## src/rtl/apb_master_ctrl.sv

```systemverilog
// APB master controller: one outstanding command at a time, address decode
// to a one-hot pselx, IDLE/SETUP/ACCESS sequencing, wait-state counting,
// pready timeout, and a single response pulse per accepted command.
//
// Handshakes: a command transfers on a rising pclk edge where
// req_valid & req_ready are both 1. req_ready is high only in IDLE.
// rsp_valid is a one-cycle pulse with no backpressure. The rsp_* fields
// hold their values until the next response.
module apb_master_ctrl #(
    parameter int NO_OF_SLAVES   = 1,
    parameter int ADDRESS_WIDTH  = 32,
    parameter int DATA_WIDTH     = 32,
    parameter int SLAVE_SPAN     = 16,
    parameter int TIMEOUT_CYCLES = 16
) (
    input  logic                      pclk,
    input  logic                      preset,
    // command port
    input  logic                      req_valid,
    output logic                      req_ready,
    input  logic                      req_write,
    input  logic [ADDRESS_WIDTH-1:0]  req_addr,
    input  logic [DATA_WIDTH-1:0]     req_wdata,
    input  logic [DATA_WIDTH/8-1:0]   req_strb,
    input  logic [2:0]                req_prot,
    // response port
    output logic                      rsp_valid,
    output logic [DATA_WIDTH-1:0]     rsp_rdata,
    output logic                      rsp_slverr,
    output logic                      rsp_timeout,
    output logic [7:0]                rsp_wait_states,
    // APB bus
    output logic [NO_OF_SLAVES-1:0]   pselx,
    output logic                      penable,
    output logic                      pwrite,
    output logic [ADDRESS_WIDTH-1:0]  paddr,
    output logic [DATA_WIDTH-1:0]     pwdata,
    output logic [DATA_WIDTH/8-1:0]   pstrb,
    output logic [2:0]                pprot,
    input  logic                      pready,
    input  logic [DATA_WIDTH-1:0]     prdata,
    input  logic                      pslverr,
    // debug view of the FSM state
    output logic [1:0]                fsm_state
);

    localparam int CNT_W    = $clog2(TIMEOUT_CYCLES + 1);
    localparam int SPAN_LOG = $clog2(SLAVE_SPAN);

    localparam logic [1:0] ST_IDLE   = 2'd0;
    localparam logic [1:0] ST_SETUP  = 2'd1;
    localparam logic [1:0] ST_ACCESS = 2'd2;
    localparam logic [1:0] ST_RESP   = 2'd3;

    localparam logic [CNT_W-1:0] CNT_LIMIT = CNT_W'(TIMEOUT_CYCLES);

    logic [1:0]               state;
    logic [CNT_W-1:0]         wait_cnt;
    logic [CNT_W-1:0]         wait_cnt_inc;
    logic [ADDRESS_WIDTH-1:0] req_idx;
    logic                     decode_hit;
    logic [NO_OF_SLAVES-1:0]  decode_sel;

    // Saturate the wait counter to the 8-bit response field.
    function automatic logic [7:0] sat8(input logic [CNT_W-1:0] v);
        logic [31:0] wide;
        wide = 32'(v);
        return (wide > 32'd255) ? 8'hFF : wide[7:0];
    endfunction

    assign req_ready    = (state == ST_IDLE);
    assign fsm_state    = state;
    assign wait_cnt_inc = wait_cnt + CNT_W'(1);

    // Slave index is the address divided by the span; anything past the
    // last slave is a decode miss and never touches the bus.
    assign req_idx    = req_addr >> SPAN_LOG;
    assign decode_hit = (req_idx < ADDRESS_WIDTH'(NO_OF_SLAVES));
    assign decode_sel = NO_OF_SLAVES'(1) << req_idx;

    // FSM, APB drive, wait counting and response capture.
    always_ff @(posedge pclk) begin
        if (preset) begin
            state           <= ST_IDLE;
            wait_cnt        <= '0;
            pselx           <= '0;
            penable         <= 1'b0;
            pwrite          <= 1'b0;
            paddr           <= '0;
            pwdata          <= '0;
            pstrb           <= '0;
            pprot           <= '0;
            rsp_valid       <= 1'b0;
            rsp_rdata       <= '0;
            rsp_slverr      <= 1'b0;
            rsp_timeout     <= 1'b0;
            rsp_wait_states <= '0;
        end else begin
            rsp_valid <= 1'b0;
            case (state)
                ST_IDLE: begin
                    if (req_valid) begin
                        pwrite <= req_write;
                        paddr  <= req_addr;
                        pwdata <= req_wdata;
                        pstrb  <= req_write ? req_strb : '0;
                        pprot  <= req_prot;
                        if (decode_hit) begin
                            pselx <= decode_sel;
                            state <= ST_SETUP;
                        end else begin
                            // Decode miss: answer directly with an error.
                            state           <= ST_RESP;
                            rsp_valid       <= 1'b1;
                            rsp_rdata       <= '0;
                            rsp_slverr      <= 1'b1;
                            rsp_timeout     <= 1'b0;
                            rsp_wait_states <= '0;
                        end
                    end
                end

                ST_SETUP: begin
                    penable  <= 1'b1;
                    wait_cnt <= '0;
                    state    <= ST_ACCESS;
                end

                ST_ACCESS: begin
                    if (pready) begin
                        pselx           <= '0;
                        penable         <= 1'b0;
                        state           <= ST_RESP;
                        rsp_valid       <= 1'b1;
                        rsp_rdata       <= (!pwrite && !pslverr) ? prdata : '0;
                        rsp_slverr      <= pslverr;
                        rsp_timeout     <= 1'b0;
                        rsp_wait_states <= sat8(wait_cnt);
                    end else begin
                        wait_cnt <= wait_cnt_inc;
                        if (wait_cnt_inc == CNT_LIMIT) begin
                            // Slave never answered: abort the transfer.
                            pselx           <= '0;
                            penable         <= 1'b0;
                            state           <= ST_RESP;
                            rsp_valid       <= 1'b1;
                            rsp_rdata       <= '0;
                            rsp_slverr      <= 1'b1;
                            rsp_timeout     <= 1'b1;
                            rsp_wait_states <= sat8(wait_cnt_inc);
                        end
                    end
                end

                ST_RESP: begin
                    state <= ST_IDLE;
                end

                default: begin
                    state <= ST_IDLE;
                end
            endcase
        end
    end

endmodule

```

## config.mk

```make
export PLATFORM = asap7
export DESIGN_NAME = apb_master_ctrl
export DESIGN_NICKNAME = d
export VERILOG_FILES = /design/src/rtl/apb_master_ctrl.sv
export SDC_FILE = /design/constraint.sdc
export NUM_CORES = 1
export LEC_CHECK = 0
export CAP_MARGIN = 30
export CORE_ASPECT_RATIO = 0.8
export CORE_MARGIN = 3
export CORE_UTILIZATION = 35
export CORNER = BC
export CTS_CLUSTER_DIAMETER = 15
export DETAILED_ROUTE_END_ITERATION = 8
export DONT_BUFFER_PORTS = 1
export PLACE_DENSITY = 0.48
export REMOVE_ABC_BUFFERS = 1
export SLEW_MARGIN = 0
export SYNTH_ARGS = -nofsm -noshare
export SYNTH_HDL_FRONTEND = slang
export SYNTH_SLANG_ARGS = --single-unit
export TNS_END_PERCENT = 100
```

## constraint.sdc

```tcl
# times in ps, capacitances in fF
create_clock -name pclk -period 495 [get_ports pclk]
set_clock_uncertainty 10 [all_clocks]
set_input_delay 99 -clock pclk [delete_from_list [all_inputs] [get_ports pclk]]
set_output_delay 99 -clock pclk [all_outputs]
set_load 2 [all_outputs]
```

### Word-level counts from Yosys, hierarchy flattened

Cells that the tools add are included.

| storage, ports and cells | value |
|---|---|
| flip-flop bits (word level) | 124 |
| output and inout port bits | 120 |
| word-level logic and storage cells | 77 |

| operators by class | value |
|---|---|
| equality and inequality tests | 9 |
| shift-type cells | 1 |
| muxes and demuxes | 39 |
| add/sub/neg operators | 1 |
| reduce and logical (&&, ||, !) cells | 12 |
| magnitude comparators | 1 |

Operator list:

| kind | count |
|---|---|
| two-way mux 32 bit | 5 |
| one-hot mux 32 bit (2 select lines) | 1 |
| two-way mux 8 bit | 4 |
| less-than comparator 28 x 1 -> 1 bit, second input constant | 1 |
| << shifter 1 x 28 -> 1 bit, first input constant | 1 |
| one-hot mux 8 bit (2 select lines) | 1 |
| two-way mux 1 bit | 15 |
| one-hot mux 1 bit (2 select lines) | 5 |
| one-hot mux 5 bit (2 select lines) | 1 |
| two-way mux 2 bit | 4 |
| one-hot mux 2 bit (4 select lines) | 1 |
| AND reduction 2 bit | 4 |
| AND reduction 4 bit | 2 |
| inequality test 2 bit, second input constant | 3 |
| adder 5 x 1 -> 5 bit, second input constant | 1 |
| == test 5 bit, second input constant | 1 |
| two-way mux 5 bit | 1 |
| == test 2 bit, second input constant | 2 |
| two-way mux 4 bit | 1 |
| nonzero test 2 bit | 2 |
| inequality test 3 bit, second input constant | 1 |
| == test 2 x 1 -> 1 bit, second input constant | 1 |
| logical NOT 1 bit | 2 |
| logical NOT 2 bit | 1 |
| other kinds (2) | 2 |

### Longest topological paths before layout

Gate-level depths: netlist (run 1).

| depth | value |
|---|---|
| word-level depth | 5 |
| depth in mapped cells | 7 |
| gate-level depth less buffers | 6 |

### Worst setup path after synthesis (run 1)

Ideal clock, no wire load.

| timing | value |
|---|---|
| kind | input to register |
| start point | input port req_addr[13] |
| end point | register rsp_rdata[11] |
| slack | 212.8 ps |
| stages | 6 |
| arrival | 256.9 ps |
| library setup time | 15.3 ps |
| data required time | 469.7 ps |
| path buffers | 1 |
| cells stage by stage | OR4x1 > OR5x1 > OR4x2 > NAND2x2 > BUFx6f > AO32x2 |

| between the ends | value |
|---|---|
| longest elaborated chain between the ends | 3 |

Ends and longest elaborated chain:

| element | RTL line | text |
|---|---|---|
| from (decl) | 22 | `input logic [ADDRESS_WIDTH-1:0] req_addr,` |
| less-than comparator 28 x 1 -> 1 bit | 78 | `assign decode_hit = (req_idx < ADDRESS_WIDTH'(NO_OF_SLAVES));` |
| inequality test 2 bit (no source line) | -- |  |
| AND reduction 4 bit (no source line) | -- |  |
| to (signal assigned) | 135 | `rsp_rdata <= (!pwrite && !pslverr) ? prdata : '0;` |
| to (decl) | 28 | `output logic [DATA_WIDTH-1:0] rsp_rdata,` |

No other way between the ends.
A chain may end at the register's enable or synchronous reset.

### Final worst setup path (run 1)

| timing | value |
|---|---|
| start point | register state[0] (netlist: fsm_state[0]) |
| end point | register rsp_rdata[11] |

| between the ends | value |
|---|---|
| longest elaborated chain between the ends | 3 |
| elaborated cells on any way between the ends | 8 |
| classes of those cells | 4 x eq/ne; 1 x mux; 3 x reduce/logical |

Ends and longest elaborated chain:

| element | RTL line | text |
|---|---|---|
| from (decl) | 57 | `logic [1:0] state;` |
| from (signal assigned) | 84 | `state <= ST_IDLE;` |
| from (signal assigned) | 110 | `state <= ST_SETUP;` |
| from (signal assigned) | 113 | `state <= ST_RESP;` |
| logical NOT 2 bit * | -- |  |
| via req_ready | 20 | `output logic req_ready,` |
| inequality test 2 bit (no source line) / nonzero test 2 bit (equally long branches) | -- |  |
| AND reduction 4 bit (no source line) | -- |  |

Mark *: on every way through the listed nets, which the timed path passes. The rest lies on a longest branch.

==> results of run 1 <==
-- through the flow --
stage	utilization [%]	total power, mW	setup WS [ps]	hold slack (ps)
global route	39.7	1.11	156	20.4
floorplan	-	0.524	108	25.3
CTS	39.7	1.10	183	21.5
global placement	36.0	0.539	186	26.7
detailed placement	36.2	0.540	183	26.3
finish	39.7	1.09	173	24.3
-- layout make-up --
| type | count | area (µm²) | share of cell area (%) |
|---|---|---|---|
| clock buffers | 30 | 6.87 | 8.70 |
| clock inverters | 2 | 0.204 | 0.259 |
| inverters | 124 | 5.48 | 6.95 |
| multi-input cells | 261 | 27.7 | 35.1 |
| flip-flops and latches | 121 | 35.3 | 44.7 |
| well taps | 92 | 2.68 | 3.40 |
| tie cells | 3 | 0.131 | 0.166 |
| repair buffers | 4 | 0.583 | 0.739 |
-- cells by family (layout without fill, tap and decap cells) --
| group | Yosys count | in the layout | share of synthesized area, % |
|---|---|---|---|
| flip-flops | 121 | 121 | 49.2 |
| buffers and inverters | 166 | 160 | 12.2 |
| AND/OR/NAND/NOR | 122 | 122 | 15.5 |
| other | 1 | 3 | 0.0609 |
| XOR/XNOR | 3 | 3 | 0.670 |
| AO/OA/AOI/OAI | 136 | 136 | 22.3 |
-- flip-flops by register name, indices dropped and copies added, names as in the netlist --
register,count
fsm_state,2
paddr,32
penable,1
pprot,3
pselx,1
pstrb,4
pwdata,32
pwrite,1
rsp_rdata,32
rsp_slverr,1
rsp_timeout,1
rsp_valid,1
rsp_wait_states,5
wait_cnt,5
-- synth_stat cells (all sizes together), types with 7 or more instances --
master	count
AND3	8
AO21	10
AO32	32
BUF	42
DFFHQN	121
INV	124
NAND2	7
NOR2	8
OA21	9
OA211	71
OR2	70
OR3	7
OR4	10
-- routing by layer --
layer	wire, µm	vias to the layer above	share of wire (%)	global-route usage [%]
M1	-	1780	-	-
M2	639	2368	30	10.0
M3	782	398	37	9.41
M4	344	194	16	5.05
M5	365	4	17	5.91
M6	0	0	0	0
M7	0	-	0	0
-- worst register-to-register path, stage delays in order (launching register included) --
cell and delay, ps:
DFFHQNx1 59, NAND2x1 22, INVx1 19, NAND2x2 54, OAI21x1 54, NAND2x2 54
AO32x2 39
-- power by group --
| group | switching, mW | internal [mW] |
|---|---|---|
| clock | 0.164 | 0.396 |
| combinational | 0.0668 | 0.0461 |
| sequential | 0.00909 | 0.405 |
-- worst min path at each step --
stage / start / endpoint / slack, ps / depth (start not counted)
floorplan: penable / penable / 25 / 1
CTS: preset / wait_cnt[3] / 22 / 1
global route: preset / wait_cnt[3] / 20 / 1
finish: preset / wait_cnt[0] / 24 / 1
global placement: penable / penable / 27 / 1
detailed placement: penable / penable / 26 / 1
==> out/metrics.yaml, run 1 <==
outcome: "completed"
path_buf_inv: 1
io_pins: 229
synth_cell_type_count: 29
hp-class: "in -> reg"
cts_buffers: 17
rr_startpoint: "fsm_state[0]"
layoutNonFillerInstCount: 637
initial_utilization_pct: 36.2
drt-pass1-iter-count: 4
die_area_um2: 414
synth.top_cell.area_share_pct: 49.2
vias: 4744
setup_viol: 0
viasPerCell: 7.45
p_leak_nw: 52.1
grt_max_degree: 67
critical_path_depth: 6
path_cells: "NAND2x1, INVx1, NAND2x2, OAI21x1, NAND2x2, AO32x2"
fillCellCount: 955
startpoint: "fsm_state[0]"
hold_violations: 0
max_stage_delay_ps: 59
clkLatencyLatePin_ps: 61
worst_slew_pin_slew_ps: 135
yosysWarnings: 1
tns_ps: 0
ctsResizeCount: 0
dp_hpwl_um: 1680
design_area_um2: 78.9
cts_sinks: 121
crit_fanout: 47
rr_worst_depth: 6
cts_tree: "done"
ctsHoldBuffers: 0
cp_slowest_cell: "DFFHQNx1"
endpoint: "rsp_rdata[11]"
fin_nets: 641
synth_area_leaders: "DFFHQNx1, OA211x2, OR2x2"
drc: 0
dp_cells: 605
drive_gt1_share_pct: 43.5
synth_top_cell_by_area: "DFFHQNx1"
finalWirelength_um: 2130
period_minus_slack_ps: 322
slew_violations: 0
overflow: 0
placementRows: 46
ant_nets: 0
place_area_um2: 71.8
diodes: 0
grt_pass1_wl_um: 2920
synth-async-reset-ratio_pct: 0
powerDensity_nw_per_um2: 13800
cp-start-kind: "flop"
mostFrequentLayoutCell: "INVx1"
timing.final.crit_share_pct: 65.0
synth-main-ff-cell: "DFFHQNx1"
cts.path.max_buffers: 2
clock.fmax_mhz: 3110
path_class: "reg -> reg"
die_x_um: 22.0
grt_pass1_vias: 4457
relSlewSlack_pct: 57.7
timing.rr.end: "rsp_rdata[11]"
postCtsSetupRepairBufs: 0
drt_iter0_markers: 101
irDropWorstVdd_uv: 4610
synth_seq_cells: 121
final_cell_mix: "INVx1, DFFHQNx1, OA211x2"
wire_per_inst_um: 3.35
io_buffers: 0
required_ps: 535
synthCells: 549
routabilityCongestion: 0.540
areaGrowthSynthToFinish_pct: 9.91
rsz0062_at_grt: "no"
syn-cell-area_um2: 71.8
core_area_um2: 199
syn_avg_cell_area_um2: 0.131
htreeDepth: 4
die_h_um: 18.8
clockRootBuffer: "BUFx4"
seq_area_frac_synth_pct: 49.2
crit_family: "simple AND/OR/NAND/NOR gates"
grt_usage_pct: 6.01
cap_violations: 0
path_common_cell: "NAND2x2"
clkTransAtPathRegs_ps: 11
end_kind: "flop"
r2r_slack_ps: 173
cp.arrival_ps: 362
Note: power is estimated with default switching activity, not from simulation.
==> inputs of run 2 (changes only) <==
--- a/config.mk
+++ b/config.mk
@@ -13,7 +13,7 @@
 export CTS_CLUSTER_DIAMETER = 15
 export DETAILED_ROUTE_END_ITERATION = 8
 export DONT_BUFFER_PORTS = 1
-export PLACE_DENSITY = 0.48
+export PLACE_DENSITY = 0.5
 export REMOVE_ABC_BUFFERS = 1
 export SLEW_MARGIN = 0
 export SYNTH_ARGS = -nofsm -noshare
==> constraint.sdc (replaced) <==
# times in ps, capacitances in fF
create_clock -name pclk -period 270 [get_ports pclk]
set_clock_uncertainty 10 [all_clocks]
set_input_delay 54 -clock pclk [delete_from_list [all_inputs] [get_ports pclk]]
set_output_delay 54 -clock pclk [all_outputs]
set_load 2 [all_outputs]
==> run 2 against run 1 <==
  * Sequential cell count did not move
  * Count of clock-buffer cells in the layout decreased by 8
  * Sequential share of layout area is 2.3 points lower
  * Hold slack worse by 20 ps
  * Sequential power increased by 83%
  * Maximum frequency up 29%
  * Die area stayed put
  * Cell area is 5.4% higher
  * First-iteration DRC count is 33% higher
  * Critical path type unchanged
  * Critical endpoint is now rsp_rdata[31]
  * Largest cell class unchanged
==> out/metrics.yaml, run 2 (same netlist as run 1, synthesis figures left out) <==
diodes: 0
whs_ps: 4.15
ant_nets: 0
fillCellCount: 971
largestRegisters: "paddr (32), pwdata (32), rsp_rdata (32)"
rsz0062_at_grt: "no"
outcome: "completed"
cts_sinks: 121
ctsResizeCount: 0
irDropWorstVdd_uv: 9070
end_kind: "flop"
cp-start-kind: "flop"
cap_violations: 0
preCtsSetupSlack_ps: 21.4
mostFrequentLayoutCell: "INVx1"
finalPower_mw: 1.82
fin_nets: 717
die_area_um2: 414
final_cell_mix: "INVx1, DFFHQNx1, OA211x2"
core_area_um2: 199
initial_utilization_pct: 36.2
grt_max_degree: 71
hp-start: "req_write"
io_buffers: 0
cts_tree: "done"
drive_gt1_share_pct: 50.4
path_class: "reg -> reg"
clkTransAtPathRegs_ps: 12
required_ps: 311
clock.fmax_mhz: 4020
vias: 5144
overflow: 0
period_minus_slack_ps: 249
design_area_um2: 83.2
startpoint: "fsm_state[1]"
placementRows: 46
powerDensity_nw_per_um2: 21900
worst_slew_pin_slew_ps: 157
slew_violations: 0
drt_iter0_markers: 134
cts.path.max_buffers: 2
utilization_pct: 41.9
rr_startpoint: "fsm_state[1]"
die_x_um: 22.0
hold_violations: 0
finalWirelength_um: 2200
grt_usage_pct: 6.15
grt_pass1_wl_um: 3010
hp-class: "in -> reg"
timing.final.crit_share_pct: 92.2
clockRootBuffer: "BUFx4"
setup_slack_ps: 21.1
crit_fanout: 36
die_h_um: 18.8
dp_hpwl_um: 1710
setup_viol: 0
p_leak_nw: 54.8
wire_per_inst_um: 3.08
place_area_um2: 72.3
drc: 0
routabilityCongestion: 0.534
areaGrowthSynthToFinish_pct: 15.9
cp.arrival_ps: 290
relSlewSlack_pct: 51.0
io_pins: 229
drt-pass1-iter-count: 4
viasPerCell: 7.21
grt_pass1_vias: 4785
htreeDepth: 4
clkLatencyLatePin_ps: 61
cts_buffers: 17
==> run 2: cell types whose count changed in the layout (fill, tap and decap cells not counted), sizes merged <==
| cell | delta |
|---|---|
| BUF | +68 |
| CKINVDC | +1 |
| INV | +7 |
==> run 2: where the power goes <==
| group | total (mW) | switching [mW] | internal [mW] | leakage [nW] |
|---|---|---|---|---|
| Clock | 0.832 | 0.317 | 0.514 | 5.22 |
| Combinational | 0.232 | 0.132 | 0.100 | 29.9 |
| Sequential | 0.757 | 0.0148 | 0.742 | 19.7 |
| Total | 1.82 | 0.464 | 1.36 | 54.8 |
==> run 2: metrics by stage <==
stage	cells	setup TNS, ps
detailed placement	612	0
global placement	612	0
floorplan	509	-3372
finish	713	0
global route	713	0
CTS	712	0
==> run 2: area by class of cell <==
cell class	count	area, µm²	area share (%)
Multi-Input combinational cell	261	27.7	33.3
Inverter	124	5.48	6.59
Clock inverter	10	1.12	1.35
Tap cell	92	2.68	3.23
Sequential cell	121	35.3	42.4
Clock buffer	22	4.71	5.66
Timing Repair Buffer	80	6.11	7.34
Tie cell	3	0.131	0.158
==> run 2: final timing paths <==
kind | depth (start not counted) | to | slack (ps)
min reg2reg | 1 | penable | 27
max | 7 | rsp_rdata[31] | 21
min | 3 | pstrb[2] | 4
max reg2reg | 7 | rsp_rdata[31] | 21
==> run 2: critical path: stages, from the launching register on <==
cell and delay, ps:
DFFHQNx1 57, INVx4 16, NAND2x1 35, OAI21x1 27, NAND2x2 16, BUFx6f 19
AO32x2 25, BUFx2 13
==> run 2: layer usage <==
metal  routed length [µm]  vias up  share of wire, %  global-route usage, %
M6                      0        0                 0                      0
M5                    316        4                14                   5.33
M1                      -     1932                 -                      -
M2                    686     2624                31                   10.9
M7                      0        -                 0                      0
M3                    830      407                38                   9.74
M4                    362      177                16                   4.99
==> run 2: what timing repair did <==
action / in CTS / in global routing
setup buffers: 0 / 0
hold buffers: 68 / 1
hold endpoints to repair: 42 / 1
==> inputs of run 3 (changes only) <==
--- a/config.mk
+++ b/config.mk
@@ -6,6 +6,8 @@
 export NUM_CORES = 1
 export LEC_CHECK = 0
 export CAP_MARGIN = 30
+export CELL_PAD_IN_SITES_DETAIL_PLACEMENT = 1
+export CELL_PAD_IN_SITES_GLOBAL_PLACEMENT = 1
 export CORE_ASPECT_RATIO = 0.8
 export CORE_MARGIN = 3
 export CORE_UTILIZATION = 35
@@ -13,7 +15,7 @@
 export CTS_CLUSTER_DIAMETER = 15
 export DETAILED_ROUTE_END_ITERATION = 8
 export DONT_BUFFER_PORTS = 1
-export PLACE_DENSITY = 0.5
+export PLACE_DENSITY = 0.63
 export REMOVE_ABC_BUFFERS = 1
 export SLEW_MARGIN = 0
 export SYNTH_ARGS = -nofsm -noshare
==> run 3 against run 2 <==
  * Hold slack worse by 1.5 ps
  * Sequential cell count is the same
  * Maximum frequency grew 0.60%
  * Cell area increased by 0.51%
  * Worst setup slack better by 1.5 ps
  * Critical path type unchanged
  * Critical endpoint is now rsp_rdata[23]
  * Largest cell class unchanged
==> out/metrics.yaml, run 3 (same netlist as run 1, synthesis figures left out) <==
largestRegisters: "paddr (32), pwdata (32), rsp_rdata (32)"
dp_cells: 611
grt_usage_pct: 6.43
dp_hpwl_um: 1760
p_leak_nw: 55.5
diodes: 0
postCtsSetupRepairBufs: 0
final_cell_mix: "INVx1, DFFHQNx1, OA211x2"
cts.path.max_buffers: 2
end_kind: "flop"
outcome: "completed"
grt_max_degree: 75
initial_utilization_pct: 36.2
clockRootBuffer: "BUFx4"
placementRows: 46
die_area_um2: 414
cts_buffers: 17
irDropWorstVdd_uv: 9320
layoutNonFillerInstCount: 713
setup_viol: 0
grt_pass1_wl_um: 3160
clkTransAtPathRegs_ps: 12
hold_violations: 0
relSlewSlack_pct: 65.3
cp_slowest_cell: "DFFHQNx1"
slew_violations: 0
startpoint: "wait_cnt[2]"
cp.arrival_ps: 293
areaGrowthSynthToFinish_pct: 16.5
cap_violations: 0
max_stage_delay_ps: 49
io_pins: 229
path_cells: "OR4x1, OA21x2, OAI21x1, NAND2x2, BUFx6f, AO32x2, BUFx2"
powerDensity_nw_per_um2: 22500
vias: 5146
core_area_um2: 199
hp-start: "preset"
drive_gt1_share_pct: 50.4
clkLatencyLatePin_ps: 62
die_x_um: 22.0
viasPerCell: 7.22
path_class: "reg -> reg"
cp-start-kind: "flop"
ctsHoldBuffers: 68
die_h_um: 18.8
grt_pass1_vias: 5035
finalWirelength_um: 2280
period_minus_slack_ps: 247
crit_fanout: 36
htreeDepth: 4
mostFrequentLayoutCell: "INVx1"
drc: 0
io_buffers: 0
utilization_pct: 42.1
rr_startpoint: "wait_cnt[2]"
routabilityCongestion: 0.526
clock.fmax_mhz: 4040
drt-pass1-iter-count: 4
tns_ps: 0
ant_nets: 0
fin_nets: 717
hp-class: "in -> reg"
overflow: 0
timing.final.crit_share_pct: 91.6
fillCellCount: 1204
cts_tree: "done"
worst_slew_pin_slew_ps: 111
rsz0062_at_grt: "no"
required_ps: 316
ctsResizeCount: 0
drt_iter0_markers: 127
cts_sinks: 121
wire_per_inst_um: 3.20
run 3: changes by cell type in the layout (fill, tap and decap cells not counted), sizes merged:
| cell | previous run | this run |
|---|---|---|
| BUF | 102 | 104 |
| CKINVDC | 1 | 0 |
| INV | 133 | 132 |
run 3: path summary, 6_finish.rpt:
kind / endpoint / slack (ps) / cells after the start
hold / removal: wait_cnt[1] / 3 / 2
setup / recovery: rsp_rdata[23] / 23 / 7
hold reg to reg: penable / 27 / 1
setup reg to reg: rsp_rdata[23] / 23 / 7
run 3: through the flow:
step           cell area, µm²  power [mW]  setup slack [ps]  hold slack [ps]
3_5_place_dp             72.4       0.996              18.6             26.7
2_1_floorplan            68.5       0.960             -72.0             25.3
4_1_cts                  83.5        1.90              30.3             1.94
6_report                 83.6        1.89              22.6             2.61
5_1_grt                  83.6        1.94              15.6            0.309
3_3_place_gp             72.4       0.993              21.7             26.6
run 3: metal layers:
layer / track usage, % / part of all wire (%) / wire [µm] / vias to the layer above
M6: 0 / 0 / 0 / 0
M5: 4.74 / 14 / 311 / 0
M1: - / - / - / 1932
M3: 11.3 / 40 / 917 / 408
M7: 0 / 0 / 0 / -
M4: 6.04 / 18 / 409 / 180
M2: 10.1 / 28 / 641 / 2626
run 3: power by group:
part	leakage (nW)	internal [mW]	switching, mW
logic	30.1	0.100	0.132
registers	19.7	0.742	0.0155
clock network	5.76	0.578	0.318
run 3: final cells by class:
cell class | count | area, µm² | share of cell area (%)
tie | 3 | 0.131 | 0.157
tap | 92 | 2.68 | 3.21
clock buffer | 24 | 5.29 | 6.33
sequential | 121 | 35.3 | 42.2
multi-input combinational | 261 | 27.7 | 33.1
timing repair buffer | 80 | 6.27 | 7.50
clock inverter | 8 | 0.802 | 0.959
inverter | 124 | 5.48 | 6.56
run 3: worst max-delay path, delay by kind of cell (launching register included):
kind	cells	cell delay, ps
and+or+nand+nor	2	47
buffers and inverters	2	33
AOI/OAI and AO/OA	3	85
DFF	1	49
